[src/rtl/ps2_packet_rx.sv]
// PS/2 device-to-host receiver: filters the lines, checks each 11-bit frame and
// assembles PACKET_BYTES-byte packets into a small first-word-fall-through FIFO.
module ps2_packet_rx #(
  parameter int PACKET_BYTES   = 3,
  parameter int FIFO_DEPTH     = 4,
  parameter int FILTER_LEN     = 4,
  parameter int TIMEOUT_CYCLES = 20000,
  parameter int SYNC_CHECK     = 1
) (
  input  logic                      clk,
  input  logic                      rst,
  input  logic                      MOUSE_CLOCK,
  input  logic                      MOUSE_DATA,
  input  logic                      io_cs,
  input  logic                      addr,
  output logic [8*PACKET_BYTES-1:0] data_out,
  output logic                      RDA,
  output logic                      err_irq
);

  localparam int W  = 8*PACKET_BYTES;
  localparam int AW = $clog2(FIFO_DEPTH);
  localparam int CW = $clog2(FIFO_DEPTH) + 1;
  localparam int FW = $clog2(FILTER_LEN + 1);
  localparam int TW = $clog2(TIMEOUT_CYCLES + 1);
  localparam int IW = (PACKET_BYTES > 1) ? $clog2(PACKET_BYTES) : 1;

  localparam logic [FW-1:0] FILT_MAX = FW'(FILTER_LEN - 1);
  localparam logic [TW-1:0] TO_MAX   = TW'(TIMEOUT_CYCLES - 1);
  localparam logic [IW-1:0] IDX_LAST = IW'(PACKET_BYTES - 1);
  localparam logic [CW-1:0] FULL_CNT = CW'(FIFO_DEPTH);

  typedef enum logic [1:0] {S_IDLE, S_DATA, S_PARITY, S_STOP} state_t;

  logic          clk_s1_q, clk_s2_q, dat_s1_q, dat_s2_q;
  logic          filt_q, filt_d, fall_q, fall_d;
  logic [FW-1:0] fcnt_q, fcnt_d;
  state_t        state_q, state_d;
  logic [2:0]    bit_cnt_q;
  logic [7:0]    shift_q;
  logic          par_q;
  logic          start_err, shift_en, par_en, byte_done;
  logic          stop_bad, par_bad, sync_bad, byte_ok;
  logic [TW-1:0] to_cnt_q, to_cnt_d;
  logic          timeout, active;
  logic [IW-1:0] idx_q;
  logic          push_q;
  logic [W-1:0]  pkt_w;
  logic [W-1:0]  mem_q [FIFO_DEPTH];
  logic [AW-1:0] wr_ptr_q, rd_ptr_q;
  logic [CW-1:0] count_q, count_d;
  logic          pop, full, wr_en, ovf_ev, stat_rd;
  logic          parity_err_q, parity_err_d, frame_err_q, frame_err_d;
  logic          overflow_q, overflow_d, err_irq_q;

  always_ff @(posedge clk) begin
    if (rst) begin
      clk_s1_q <= 1'b1;
      clk_s2_q <= 1'b1;
      dat_s1_q <= 1'b1;
      dat_s2_q <= 1'b1;
    end else begin
      clk_s1_q <= MOUSE_CLOCK;
      clk_s2_q <= clk_s1_q;
      dat_s1_q <= MOUSE_DATA;
      dat_s2_q <= dat_s1_q;
    end
  end

  // Filtered clock flips only after FILTER_LEN consecutive differing samples.
  always_comb begin
    filt_d = filt_q;
    fcnt_d = '0;
    if (clk_s2_q != filt_q) begin
      if (fcnt_q == FILT_MAX) filt_d = clk_s2_q;
      else                    fcnt_d = fcnt_q + 1'b1;
    end
  end
  assign fall_d = filt_q & ~filt_d;

  always_ff @(posedge clk) begin
    if (rst) begin
      filt_q <= 1'b1;
      fcnt_q <= '0;
      fall_q <= 1'b0;
    end else begin
      filt_q <= filt_d;
      fcnt_q <= fcnt_d;
      fall_q <= fall_d;
    end
  end

  always_ff @(posedge clk) begin
    if (rst) state_q <= S_IDLE;
    else     state_q <= state_d;
  end

  always_comb begin
    state_d = state_q;
    if (timeout) begin
      state_d = S_IDLE;
    end else if (fall_q) begin
      case (state_q)
        S_IDLE:   if (!dat_s2_q) state_d = S_DATA;
        S_DATA:   if (bit_cnt_q == 3'd7) state_d = S_PARITY;
        S_PARITY: state_d = S_STOP;
        S_STOP:   state_d = S_IDLE;
        default:  state_d = S_IDLE;
      endcase
    end
  end

  always_comb begin
    start_err = fall_q & (state_q == S_IDLE) & dat_s2_q;
    shift_en  = fall_q & (state_q == S_DATA);
    par_en    = fall_q & (state_q == S_PARITY);
    byte_done = fall_q & (state_q == S_STOP);
  end

  always_ff @(posedge clk) begin
    if (rst) begin
      bit_cnt_q <= '0;
      shift_q   <= '0;
      par_q     <= 1'b0;
    end else begin
      if (state_q == S_IDLE) bit_cnt_q <= '0;
      if (shift_en) begin
        shift_q   <= {dat_s2_q, shift_q[7:1]};
        bit_cnt_q <= bit_cnt_q + 1'b1;
      end
      if (par_en) par_q <= dat_s2_q;
    end
  end

  always_comb begin
    stop_bad = byte_done & ~dat_s2_q;
    par_bad  = byte_done & dat_s2_q & ~(^{shift_q, par_q});
    sync_bad = byte_done & dat_s2_q & (^{shift_q, par_q}) & (SYNC_CHECK != 0)
               & (idx_q == '0) & ~shift_q[3];
    byte_ok  = byte_done & dat_s2_q & (^{shift_q, par_q}) & ~sync_bad;
  end

  assign active = (state_q != S_IDLE) || (idx_q != '0);

  always_comb begin
    to_cnt_d = to_cnt_q;
    timeout  = 1'b0;
    if (fall_q || !active) begin
      to_cnt_d = '0;
    end else if (to_cnt_q == TO_MAX) begin
      timeout  = 1'b1;
      to_cnt_d = '0;
    end else begin
      to_cnt_d = to_cnt_q + 1'b1;
    end
  end

  always_ff @(posedge clk) begin
    if (rst) begin
      to_cnt_q <= '0;
      idx_q    <= '0;
      push_q   <= 1'b0;
    end else begin
      to_cnt_q <= to_cnt_d;
      push_q   <= 1'b0;
      if (timeout || stop_bad || par_bad) begin
        idx_q <= '0;
      end else if (byte_ok) begin
        if (idx_q == IDX_LAST) begin
          idx_q  <= '0;
          push_q <= 1'b1;
        end else begin
          idx_q <= idx_q + 1'b1;
        end
      end
    end
  end

  genvar gi;
  generate
    for (gi = 0; gi < PACKET_BYTES; gi++) begin : g_lane
      logic [7:0] lane_q;
      always_ff @(posedge clk) begin
        if (rst)                               lane_q <= '0;
        else if (byte_ok && idx_q == IW'(gi))  lane_q <= shift_q;
      end
      assign pkt_w[8*gi +: 8] = lane_q;
    end
  endgenerate

  // A pop frees a slot in the same cycle, so a push into a full FIFO still lands.
  always_comb begin
    pop    = io_cs & ~addr & (count_q != '0);
    full   = (count_q == FULL_CNT);
    wr_en  = push_q & (~full | pop);
    ovf_ev = push_q & full & ~pop;
    case ({wr_en, pop})
      2'b10:   count_d = count_q + 1'b1;
      2'b01:   count_d = count_q - 1'b1;
      default: count_d = count_q;
    endcase
  end

  always_ff @(posedge clk) begin
    if (wr_en) mem_q[wr_ptr_q] <= pkt_w;
  end

  always_ff @(posedge clk) begin
    if (rst) begin
      wr_ptr_q <= '0;
      rd_ptr_q <= '0;
      count_q  <= '0;
    end else begin
      if (wr_en) wr_ptr_q <= wr_ptr_q + 1'b1;
      if (pop)   rd_ptr_q <= rd_ptr_q + 1'b1;
      count_q <= count_d;
    end
  end

  always_comb begin
    stat_rd      = io_cs & addr;
    parity_err_d = par_bad | (parity_err_q & ~stat_rd);
    frame_err_d  = start_err | stop_bad | sync_bad | timeout | (frame_err_q & ~stat_rd);
    overflow_d   = ovf_ev | (overflow_q & ~stat_rd);
  end

  always_ff @(posedge clk) begin
    if (rst) begin
      parity_err_q <= 1'b0;
      frame_err_q  <= 1'b0;
      overflow_q   <= 1'b0;
      err_irq_q    <= 1'b0;
    end else begin
      parity_err_q <= parity_err_d;
      frame_err_q  <= frame_err_d;
      overflow_q   <= overflow_d;
      err_irq_q    <= parity_err_d | frame_err_d | overflow_d;
    end
  end

  always_comb begin
    data_out = '0;
    if (io_cs) begin
      if (!addr) begin
        if (count_q != '0) data_out = mem_q[rd_ptr_q];
      end else begin
        data_out[0]       = parity_err_q;
        data_out[1]       = frame_err_q;
        data_out[2]       = overflow_q;
        data_out[3 +: CW] = count_q;
      end
    end
  end

  assign RDA     = (count_q != '0);
  assign err_irq = err_irq_q;

endmodule

[config.mk]
export PLATFORM = asap7
export DESIGN_NAME = ps2_packet_rx
export DESIGN_NICKNAME = d
export VERILOG_FILES = /design/src/rtl/ps2_packet_rx.sv
export SDC_FILE = /design/constraint.sdc
export NUM_CORES = 1
export LEC_CHECK = 0
export BUFFER_PORTS_ARGS = -buffer_cell BUFx3_ASAP7_75t_R
export CORE_MARGIN = 1
export CORE_UTILIZATION = 35
export CORNER = BC
export CTS_CLUSTER_SIZE = 14
export DETAILED_ROUTE_END_ITERATION = 16
export PLACE_DENSITY = 0.63
export SETUP_SLACK_MARGIN = 20.0
export SKIP_LAST_GASP = 1
export SLEW_MARGIN = 20
export SYNTH_ARGS = -nofsm -noshare
export SYNTH_HDL_FRONTEND = slang
export SYNTH_SLANG_ARGS = --single-unit
[constraint.sdc]
# times in ps, capacitances in fF
create_clock -name clk -period 319 [get_ports clk]
set_clock_uncertainty 5 [all_clocks]
set_input_delay 15.95 -clock clk [delete_from_list [all_inputs] [get_ports clk]]
set_output_delay 15.95 -clock clk [all_outputs]
set_load 2 [all_outputs]
# ---- Word level (Yosys, flattened, before mapping)
# Memories as Yosys holds them, arrays and structs flattened. A register that Yosys moved wholly into a read port is not among the register bits.
# Cells that the tools add are included.
dict set report word_totals {
  register_bits 76
  ram_bits 96
  input_bits 6
  elab_cells 131
  mem_count 1
}
dict set report classes {
  n_addsub 8
  n_eq_ne 14
  n_mux 20
  bitwise_logic 42
  n_reduce_logical 22
}
# memory words word_bits read_ports rd_ports_with_merged_regs write_ports line
set memory_table {}
lappend memory_table {mem_q 4 24 1 1 1 49} ;# logic [W-1:0] mem_q [FIFO_DEPTH];
# operator count
set ops {}
lappend ops {{two-way mux 24 bit} 2}
lappend ops {{AND 1 bit} 22}
lappend ops {{two-way mux 18 bit} 1}
lappend ops {{adder 15 x 1 -> 15 bit (second input constant)} 1}
lappend ops {{== test 15 bit (second input constant)} 1}
lappend ops {{NOT 1 bit} 11}
lappend ops {{two-way mux 2 bit} 5}
lappend ops {{adder 3 x 1 -> 3 bit (second input constant)} 3}
lappend ops {{bitwise OR 1 bit} 9}
lappend ops {{OR reduction 3 bit} 3}
lappend ops {{parity 9 bit} 1}
lappend ops {{== test 2 bit (second input constant)} 4}
lappend ops {{one-hot mux 2 bit (4 select lines)} 1}
lappend ops {{nonzero test 2 bit} 4}
lappend ops {{two-way mux 1 bit} 7}
lappend ops {{adder 2 x 1 -> 2 bit (second input constant)} 3}
lappend ops {{== test 2 x 1 -> 1 bit (second input constant)} 3}
lappend ops {{== test 3 bit (second input constant)} 2}
lappend ops {{two-way mux 3 bit} 2}
lappend ops {{two-way mux 6 bit} 1}
lappend ops {{one-hot mux 3 bit (2 select lines)} 1}
lappend ops {{zero test 2 bit} 2}
lappend ops {{logical OR 1 bit} 4}
lappend ops {{inequality test 2 bit (second input constant)} 2}
lappend ops {{other kinds (8)} 11}

# ---- Depth between registers and ports, before layout
# Gate-level depths: netlist (run 1).
dict set report logic_depth {
  ltp_word 11
  ltp_mapped 9
  depth_no_buf 6
}

# ---- Least setup slack after synthesis (run 1)
# OpenSTA, ideal clock, no wires.
dict set report synth_path {
  kind {register to register}
  from {reg to_cnt_q[0]}
  to {reg to_cnt_q[14]}
  arrival_time_ps 224.0
  required_ps 299.1
  path_slack_ps 75.1
  stages_incl_launch_ff 7
  synth_period_minus_slack_ps 243.9
  path_cell_list {DFFHQNx1 > OR5x1 > OR5x1 > OR4x2 > OR3x2 > XNOR2x1 > AND2x4}
}
dict set report synth_between {
  elab_chain_len 2
  word_cells_on_any_way 3
}
# element line
set synth_lines {}
lappend synth_lines {{start, declared} 44} ;# logic [TW-1:0] to_cnt_q, to_cnt_d;
lappend synth_lines {{start signal, assigned} 164} ;# to_cnt_q <= to_cnt_d;
lappend synth_lines {{parallel branches: the longest is 2 deep, another holds adder 15 x 1 -> 15 bit} -}
# Parallel ways; which one is timed is not known.
# A chain may end at the register's enable or synchronous reset.

==> results of run 1 <==
==> what timing repair did <==
action                                  4_1_cts  5_1_grt
hold buffers                                 18        1
setup buffers                                 0        7
endpoints found under the hold margin        36        1
endpoints found under the setup margin        0        6
==> placed cells by master (no fill, tap or decap), types with 3 or more instances in the layout <==
| master | Yosys | layout |
|---|---|---|
| OR2x2 | 9 | 9 |
| AND4x1 | 21 | 21 |
| INVx8 | 0 | 3 |
| XNOR2x2 | 10 | 10 |
| NOR2x1 | 21 | 21 |
| DFFHQNx1 | 174 | 173 |
| OR4x1 | 8 | 8 |
| OR3x1 | 11 | 11 |
| XOR2x2 | 7 | 7 |
| AOI211x1 | 24 | 24 |
| OR5x1 | 3 | 3 |
| OA211x2 | 54 | 54 |
| INVx1 | 83 | 83 |
| BUFx2 | 57 | 19 |
| OA21x2 | 72 | 72 |
| AO21x1 | 23 | 23 |
| BUFx6f | 0 | 4 |
| AO32x1 | 6 | 6 |
| BUFx10 | 0 | 16 |
| BUFx3 | 3 | 44 |
| OAI21x1 | 5 | 5 |
| AOI21x1 | 53 | 53 |
| AND3x1 | 25 | 25 |
| INVx5 | 0 | 4 |
| NAND2x1 | 112 | 112 |
| AND2x2 | 68 | 68 |
| AND5x1 | 8 | 8 |
==> metal layers <==
metal | share of wire [%] | global-route usage, %
M3 | 50 | 12.4
M2 | 44 | 13.8
M6 | 0 | 0
M5 | 1.8 | 1.61
M4 | 4.5 | 1.58
M7 | 0 | 0
==> state kept, by name, indices dropped and copies added (netlist names), 2 cells and up, named ones only <==
name           cells
rd_ptr_q           2
shift_q            8
wr_ptr_q           2
bit_cnt_q          3
fcnt_q             3
mem_q             96
idx_q              2
g_lane.lane_q     24
state_q            2
to_cnt_q          15
count_q            3
==> kinds of logic (layout without fill, tap and decap cells) <==
family                    count (synthesis)  count (layout)  synth area share, %
and+or+nand+nor                         295             295                 23.0
AOI/OAI and AO/OA                       243             243                 24.2
DFF                                     174             174                 43.4
buffers and inverters                   143             182                 6.88
xor gates and xnor gates                 18              18                 2.48
==> stage by stage <==
step,hold WS (ps),cell area (µm²),instances,total power [mW],setup slack [ps]
final,5.87,129,1046,1.70,35.8
after global routing,2.83,129,1046,1.74,22.6
after CTS,2.01,128,1038,1.71,31.4
after detailed placement,25.8,120,988,0.943,67.1
after global placement,25.9,120,988,0.942,69.2
after floorplan,15.5,117,873,0.938,75.1
==> path summary, 6_finish.rpt <==
| path | from | to | slack [ps] | cells past startpoint |
|---|---|---|---|---|
| max reg2reg | shift_q[5]$_SDFFE_PP0P_ | g_lane[0].lane_q[3]$_SDFFE_PP0P_ | 64 | 6 |
| min | rst | state_q[1]$_SDFFE_PP0P_ | 6 | 6 |
| max | flop | data_out[15] | 36 | 5 |
| min reg2reg | dat_s1_q$_SDFF_PP1_ | dat_s2_q$_SDFF_PP1_ | 26 | 1 |
==> report_power, final <==
part           internal [mW]  total [mW]  switching, mW
registers              0.847       0.859         0.0114
clock network          0.399       0.778          0.379
logic                 0.0343      0.0617         0.0274
total                   1.28        1.70          0.418
==> critical path, stage by stage, from the launching register on <==
cell	delay (ps)
DFFHQNx2	55
BUFx6f	27
BUFx6f	21
OA211x2	38
OA21x2	17
BUFx3	14
==> area by class of cell <==
class                      instances  area, µm²
multi-input combinational        556       58.1
tap                              134       3.91
fill                            1577        201
sequential                       174       50.8
clock inverter                    13       2.58
clock buffer                      19       4.04
inverter                          83       3.63
timing repair buffer              67       5.82
==> out/metrics.cfg, run 1 <==
[grt]
grt_pass1_vias=6497
grt_max_degree=43
grt_usage_pct=6.07
grt.overflow.total=0
grt_pass1_wl_um=3210

[clocking]
cts_tree=built
cts_buffer_depth=2
clock_sinks=174
cts-htree-levels=4
cts_root_buf=BUFx4
postCtsResizedCells=0
clk_pin_slew_ps=14
clock_latency_ps=65
cts_buffers=17

[floorplan]
initial_core_util_pct=35.4
std_cell_rows=67
core_area_um2=330
ioPinCount=32
fp.dieH_um=20.3
die_w_um=20.3
die_area_um2=411

[critical_path]
cp_max_fo=36
startpoint_type=flop
cp-end-kind=output pin
crit_type=flop to output pin
crit_required_ps=298
worstPathArrival_ps=262

[synthesis]
synth_top_area_cell=DFFHQNx1
syn_inst=873
synth_seq_area_share_pct=43.4
syn_area_per_cell_um2=0.134
yosys_warnings=1
synth.area.top_cells=DFFHQNx1 (43%), NAND2x1 (8.4%), OA21x2 (6.3%), OA211x2 (5.4%), AOI21x1 (5.3%)
synth_cell_types=36
synthArstFlopShare_pct=0
synth_flop_cell=DFFHQNx1
synth-seq-cells=174
synth_area_um2=117
yosysMostFrequentCell=DFFHQNx1
syn_nets=879
netlist_top_cells_count=DFFHQNx1 (174), NAND2x1 (112), INVx1 (83), OA21x2 (72), AND2x2 (68)
yosysTopAreaCellShare_pct=43.4

[drt]
firstDrtPassIters=4
drc=0
viasPerCell=6.86
m2_length_um=876
via_count=7180
drtIter0Drc=167
wl_m3_um=1000
wl_per_cell_um=1.92
ant_nets=0
wl_m4_um=91
wirelength_um=2010

[place]
dp_hpwl_um=1320
port_buffers=31
gp_congestion=0.549

[final_layout]
fin_util_pct=39.0
area_growth_pct=10.2
drive_gt1_share_pct=36.2
finalNetCount=905
antenna_cells=0

[min_path]
holdCritPathClass=primary input to flop

[timing]
tns_ps=0
rsz0062_at_grt=no
worstMarginPinSlew_ps=144
relSlewSlack_pct=55.0
max_freq_mhz=3530
slew_violations=0
min_period_ps=283
setup_viol=0
finalCritPeriodShare_pct=88.8
hold_viol_final=0

[power]
p_per_area_nw_per_um2=13200
p_leak_nw=89.9
peakVddDrop_v=0.00409

[run_status]
outcome=complete, no violations

[flow_run]
drv_cap=0

(Power assumes the default switching activity.)
==> run 2: changes to the inputs <==
--- a/config.mk
+++ b/config.mk
@@ -11,6 +11,7 @@
 export CORNER = BC
 export CTS_CLUSTER_SIZE = 14
 export DETAILED_ROUTE_END_ITERATION = 16
+export GPL_TIMING_DRIVEN = 0
 export PLACE_DENSITY = 0.63
 export SETUP_SLACK_MARGIN = 20.0
 export SKIP_LAST_GASP = 1
==> out/metrics.cfg, run 2 (same netlist as run 1, synthesis figures left out) <==
[drt]
m2_length_um=963
ant_nets=0
viasPerCell=7.00
via_count=7580
wirelength_um=2240
firstDrtPassIters=6
wl_per_cell_um=2.07
drtIter0Drc=129
wl_m4_um=112
wl_m3_um=1130
drc=0

[clocking]
hold_buffers=15
clock_latency_ps=66
postCtsResizedCells=0
cts_root_buf=BUFx4
cts_tree=built
cts_buffer_depth=2
clock_sinks=174
cts_setup_buffers=0
cts_buffers=17
cts-htree-levels=4
clk_pin_slew_ps=14

[final_layout]
largest_register_ff_count=96
antenna_cells=0
area_growth_pct=12.4
finalNetCount=942
final_common_cell=DFFHQNx1
final_cell_mix=DFFHQNx1 (174), NAND2x1 (112), INVx1 (83), BUFx2 (72), OA21x2 (72)
largest_registers=mem_q (96), g_lane.lane_q (24), to_cnt_q (15)
stdcell_count=1083
drive_gt1_share_pct=38.6
regMostFlops=mem_q

[critical_path]
r2r_end=g_lane[1].lane_q[3]$_SDFFE_PP0P_
r2r-start=shift_q[5]$_SDFFE_PP0P_
worstPathArrival_ps=263
crit_type=flop to output pin
crit_family=buffers and inverters
cp_num_buf_inv=4
slowest_stage=DFFHQNx1
cp_cell_sequence=INVx1 > BUFx2 > BUFx2 > OA211x2 > OA21x2 > BUFx3
crit_required_ps=298
cp_max_fo=10
startpoint_type=flop
cpMostUsedCell=BUFx2
r2r_cells=7
reg2reg_slack_ps=67
max_stage_delay_ps=54
cp-end-kind=output pin

[floorplan]
std_cell_rows=67
core_area_um2=330
die_w_um=20.3
die_area_um2=411
initial_core_util_pct=35.4
fp.dieH_um=20.3
ioPinCount=32

[power]
power_frac_seq_pct=50.1
p_per_area_nw_per_um2=13000
p_sw_share_pct=24.0
p_comb_share_pct=3.7
p_leak_nw=91.7
clockPowerShare_pct=46.2
p_int_mw=1.30
switchingPower_uw=410
peakVddDrop_v=0.00523

[min_path]
worstHoldStart=MOUSE_CLOCK
holdCritPathClass=primary input to flop
min_path_cells=6
min_to=clk_s1_q$_SDFF_PP1_

[run_status]
outcome=complete, no violations

[timing]
max_freq_mhz=3520
worstMarginPinSlew_ps=49.9
min_period_ps=284
hold_viol_final=0
setup_viol=0
tns_ps=0
slew_violations=0
finalCritPeriodShare_pct=89.1
relSlewSlack_pct=84.4
setup_ws_ps=34.7
rsz0062_at_grt=no

[grt]
grt_pass1_wl_um=3540
grt_max_degree=18
grt.overflow.total=0
grt_pass1_vias=6995
grt_usage_pct=6.77

[place]
dpl_worst_slack_ps=66.0
gp_congestion=0.541
dp_hpwl_um=1620
dp_cells=1036
port_buffers=29

[flow_run]
drv_cap=0

[run 2: changes by cell type in the layout (fill, tap and decap cells not counted), sizes merged]
| cell | delta |
|---|---|
| BUF | +39 |
| INV | -3 |
| CKINVDC | +1 |
[run 2: power groups by stage]
| stage | logic [mW] | clock network (mW) | registers, mW |
|---|---|---|---|
| 2_1_floorplan | 0.0527 | 0 | 0.885 |
| 3_3_place_gp | 0.0586 | 0 | 0.886 |
| 3_5_place_dp | 0.0588 | 0 | 0.886 |
| 4_1_cts | 0.0630 | 0.797 | 0.860 |
| 5_1_grt | 0.0663 | 0.823 | 0.859 |
| 6_report | 0.0629 | 0.791 | 0.859 |
[run 2: final cells by class]
type,count,area (µm²)
fill,1548,199
multi-input combinational,556,58.1
sequential,174,50.7
buffer,60,4.42
clock buffer,21,4.39
tap,134,3.91
timing repair buffer,44,3.63
inverter,83,3.63
clock inverter,11,2.54
[run 2: metal layers]
metal	share of wire (%)	global-route usage, %
M2	43	15.7
M3	50	14.0
M4	5.0	1.67
M5	1.6	1.42
M6	0	0
M7	0	0
[run 2: tightest hold or removal path: stages]
cell and delay [ps]:
BUFx2 10, BUFx2 12, BUFx3 11, BUFx2 12, OR2x2 14, BUFx2 12
[run 2: worst max path at each step]
stage	from	end	slack [ps]	cells after the start
CTS	flop	data_out[20]	35	6
detailed placement	to_cnt_q[0]$_SDFF_PP0_	to_cnt_q[14]$_SDFF_PP0_	66	6
floorplan	to_cnt_q[0]$_SDFF_PP0_	to_cnt_q[14]$_SDFF_PP0_	75	6
global placement	to_cnt_q[0]$_SDFF_PP0_	to_cnt_q[14]$_SDFF_PP0_	66	6
global route	flop	data_out[22]	25	6
finish	flop	data_out[19]	35	6
[run 2: per-stage QoR]
stage               total power, mW  hold slack (ps)  utilization (%)  instance area, µm²
finish                         1.71             5.89             39.8                 131
global route                   1.75             2.08             39.8                 131
CTS                            1.72             4.78             39.8                 131
detailed placement            0.945             25.8             37.4                 123
global placement              0.945             25.5             37.4                 123
floorplan                     0.938             15.5                -                 117
==> run 3: changes to the inputs <==
--- a/config.mk
+++ b/config.mk
@@ -5,6 +5,7 @@
 export SDC_FILE = /design/constraint.sdc
 export NUM_CORES = 1
 export LEC_CHECK = 0
+export ABC_AREA = 1
 export BUFFER_PORTS_ARGS = -buffer_cell BUFx3_ASAP7_75t_R
 export CORE_MARGIN = 1
 export CORE_UTILIZATION = 35
==> constraint.sdc (replaced) <==
# times in ps, capacitances in fF
create_clock -name clk -period 330 [get_ports clk]
set_clock_uncertainty 5 [all_clocks]
set_input_delay 16.5 -clock clk [delete_from_list [all_inputs] [get_ports clk]]
set_output_delay 16.5 -clock clk [all_outputs]
set_load 5 [all_outputs]
==> out/metrics.cfg, run 3 <==
[final_layout]
final_common_cell=DFFHQNx1
largest_register_ff_count=96
area_growth_pct=11.7
fin_area_um2=130
final_cell_mix=DFFHQNx1 (174), AO21x1 (148), INVx1 (116), NAND2x1 (94), NOR2x1 (86)
stdcell_count=1134
finalNetCount=994
regMostFlops=mem_q
drive_gt1_share_pct=27.1
fin_util_pct=39.6
largest_registers=mem_q (96), g_lane.lane_q (24), to_cnt_q (15)
antenna_cells=0
n_fill_cell=1573

[drt]
via_count=7593
firstDrtPassIters=3
drtIter0Drc=156
ant_nets=0
viasPerCell=6.70
wl_m3_um=1140
wirelength_um=2270
wl_per_cell_um=2.00
wl_m4_um=93
m2_length_um=994
drc=0

[synthesis]
synth-seq-cells=174
synth_flop_cell=DFFHQNx1
synthXorXnorAreaFrac_pct=1.86
synth.area.top_cells=DFFHQNx1 (44%), AO21x1 (11%), NAND2x1 (7.1%), NOR2x1 (6.5%), OA21x2 (6.0%)
synth_seq_area_share_pct=43.5
yosysTopAreaCellShare_pct=43.5
synth_cell_types=34
synth_top_area_cell=DFFHQNx1
syn_inst=920
yosysMostFrequentCell=DFFHQNx1
synth_area_um2=117
yosys_warnings=1
synthArstFlopShare_pct=0
netlist_top_cells_count=DFFHQNx1 (174), AO21x1 (148), INVx1 (116), NAND2x1 (94), NOR2x1 (86)
synth_comb_area_leader=compound AO/OA/AOI/OAI gates
syn_nets=926
synth_fa_ha_area_share_pct=0
synth_compound_area_share_pct=25.4
yosys.area_share.simple_pct=21.5
syn_area_per_cell_um2=0.127

[grt]
grt_usage_pct=6.96
grt.overflow.total=0
grt_pass1_vias=6879
grt_pass1_wl_um=3580
grt_max_degree=17

[floorplan]
ioPinCount=32
core_area_um2=329
initial_core_util_pct=35.4
std_cell_rows=67
fp.dieH_um=20.2
die_w_um=20.2
die_area_um2=410

[place]
dp_cells=1085
port_buffers=31
dpl_cell_area_um2=123
dp_hpwl_um=1610
gp_congestion=0.557

[timing]
setup_viol=0
slew_violations=0
tns_ps=0
worstMarginPinSlew_ps=68.2
hold_viol_final=0
rsz0062_at_grt=no
finalCritPeriodShare_pct=89.5
min_period_ps=295
max_freq_mhz=3390
relSlewSlack_pct=78.7

[min_path]
holdCritPathClass=primary input to flop
worstHoldStart=io_cs
min_path_cells=5
min_to=parity_err_q$_SDFF_PP0_

[run_status]
outcome=complete, no violations

[critical_path]
worstPathArrival_ps=274
reg2reg_slack_ps=67
cp-end-kind=output pin
r2r-start=shift_q[3]$_SDFFE_PP0P_
crit_type=flop to output pin
cp_max_fo=10
startpoint_type=flop
crit_required_ps=309
r2r_cells=9
r2r_end=g_lane[1].lane_q[6]$_SDFFE_PP0P_

[power]
power_mw=1.62
peakVddDrop_v=0.00528
p_leak_nw=85.2
p_per_area_nw_per_um2=12500

[clocking]
cts_root_buf=BUFx4
cts-htree-levels=4
cts_tree=built
clock_latency_ps=67
cts_buffers=17
clock_sinks=174
cts_buffer_depth=2
clk_pin_slew_ps=18

[flow_run]
drv_cap=0

==> run 3: changes by cell type in the layout (fill, tap and decap cells not counted), sizes merged, moves of 24 or more <==
| cell | before | now |
|---|---|---|
| AO21 | 23 | 148 |
| INV | 88 | 122 |
| OAI21 | 5 | 29 |
| AOI211 | 24 | 0 |
| OA211 | 54 | 11 |
| NOR2 | 21 | 97 |
| AND2 | 69 | 36 |
==> run 3: kinds of logic after synthesis <==
family / Yosys count
and+or+nand+nor: 269
xor gates and xnor gates: 13
AOI/OAI and AO/OA: 299
buffers and inverters: 165
DFF: 174
==> run 3: cell type report <==
class / instances / area (µm²) / area share (%)
multi-input cells: 581 / 56.8 / 43.6
flip-flops and latches: 174 / 50.7 / 39.0
clock buffers: 27 / 5.32 / 4.09
inverters: 118 / 5.19 / 3.99
repair buffers: 49 / 4.02 / 3.09
well taps: 134 / 3.91 / 3.00
plain buffers: 47 / 3.81 / 2.92
clock inverters: 4 / 0.408 / 0.313
==> run 3: worst max-delay path, cell delays in order, from the launching register on <==
cell,delay [ps]
DFFHQNx1,48
AND2x2,25
NAND2x1,11
NAND2x1,16
BUFx2,32
BUFx3,33
AOI21x1,15
BUFx3,19
==> run 3: metal layers <==
| layer | vias to the layer above | part of all wire, % | global-route usage [%] |
|---|---|---|---|
| M4 | 44 | 4.1 | 1.66 |
| M7 | - | 0 | 0 |
| M2 | 4225 | 44 | 16.2 |
| M1 | 3098 | - | - |
| M3 | 226 | 50 | 14.3 |
| M6 | 0 | 0 | 0 |
| M5 | 0 | 1.7 | 1.54 |
==> run 3: timing repair <==
item / 4_1_cts / 5_1_grt
setup buffers: 0 / 0
endpoints found under the setup margin: 0 / 10
hold buffers: 18 / 0
gates resized for setup: 0 / 1
endpoints found under the hold margin: 22 / 0
==> run 3: report_power, final <==
part	internal (mW)	leakage (nW)	switching (mW)	total (mW)
Combinational	0.0281	52.9	0.0246	0.0527
Clock	0.453	5.34	0.310	0.764
Sequential	0.801	27.0	0.00493	0.806
Total	1.28	85.2	0.340	1.62
==> run 3: worst max path at each step <==
stage | startpoint | endpoint | slack (ps) | depth (start not counted)
4_1_cts | count_q[0]$_SDFFE_PP0P_ | data_out[19] | 22 | 7
5_1_grt | count_q[0]$_SDFFE_PP0P_ | data_out[19] | 24 | 7
3_3_place_gp | shift_q[3]$_SDFFE_PP0P_ | g_lane[1].lane_q[6]$_SDFFE_PP0P_ | 71 | 9
2_1_floorplan | shift_q[3]$_SDFFE_PP0P_ | g_lane[1].lane_q[6]$_SDFFE_PP0P_ | 90 | 9
3_5_place_dp | shift_q[3]$_SDFFE_PP0P_ | g_lane[1].lane_q[6]$_SDFFE_PP0P_ | 68 | 9
6_report | count_q[0]$_SDFFE_PP0P_ | data_out[20] | 35 | 7
==> run 3: per-stage QoR <==
step | hold slack, ps | worst slack (ps)
after floorplan | 16.1 | 89.7
after global placement | 25.4 | 71.0
after detailed placement | 25.6 | 68.5
after CTS | 2.75 | 22.1
after global routing | 1.67 | 24.3
final | 2.04 | 34.7
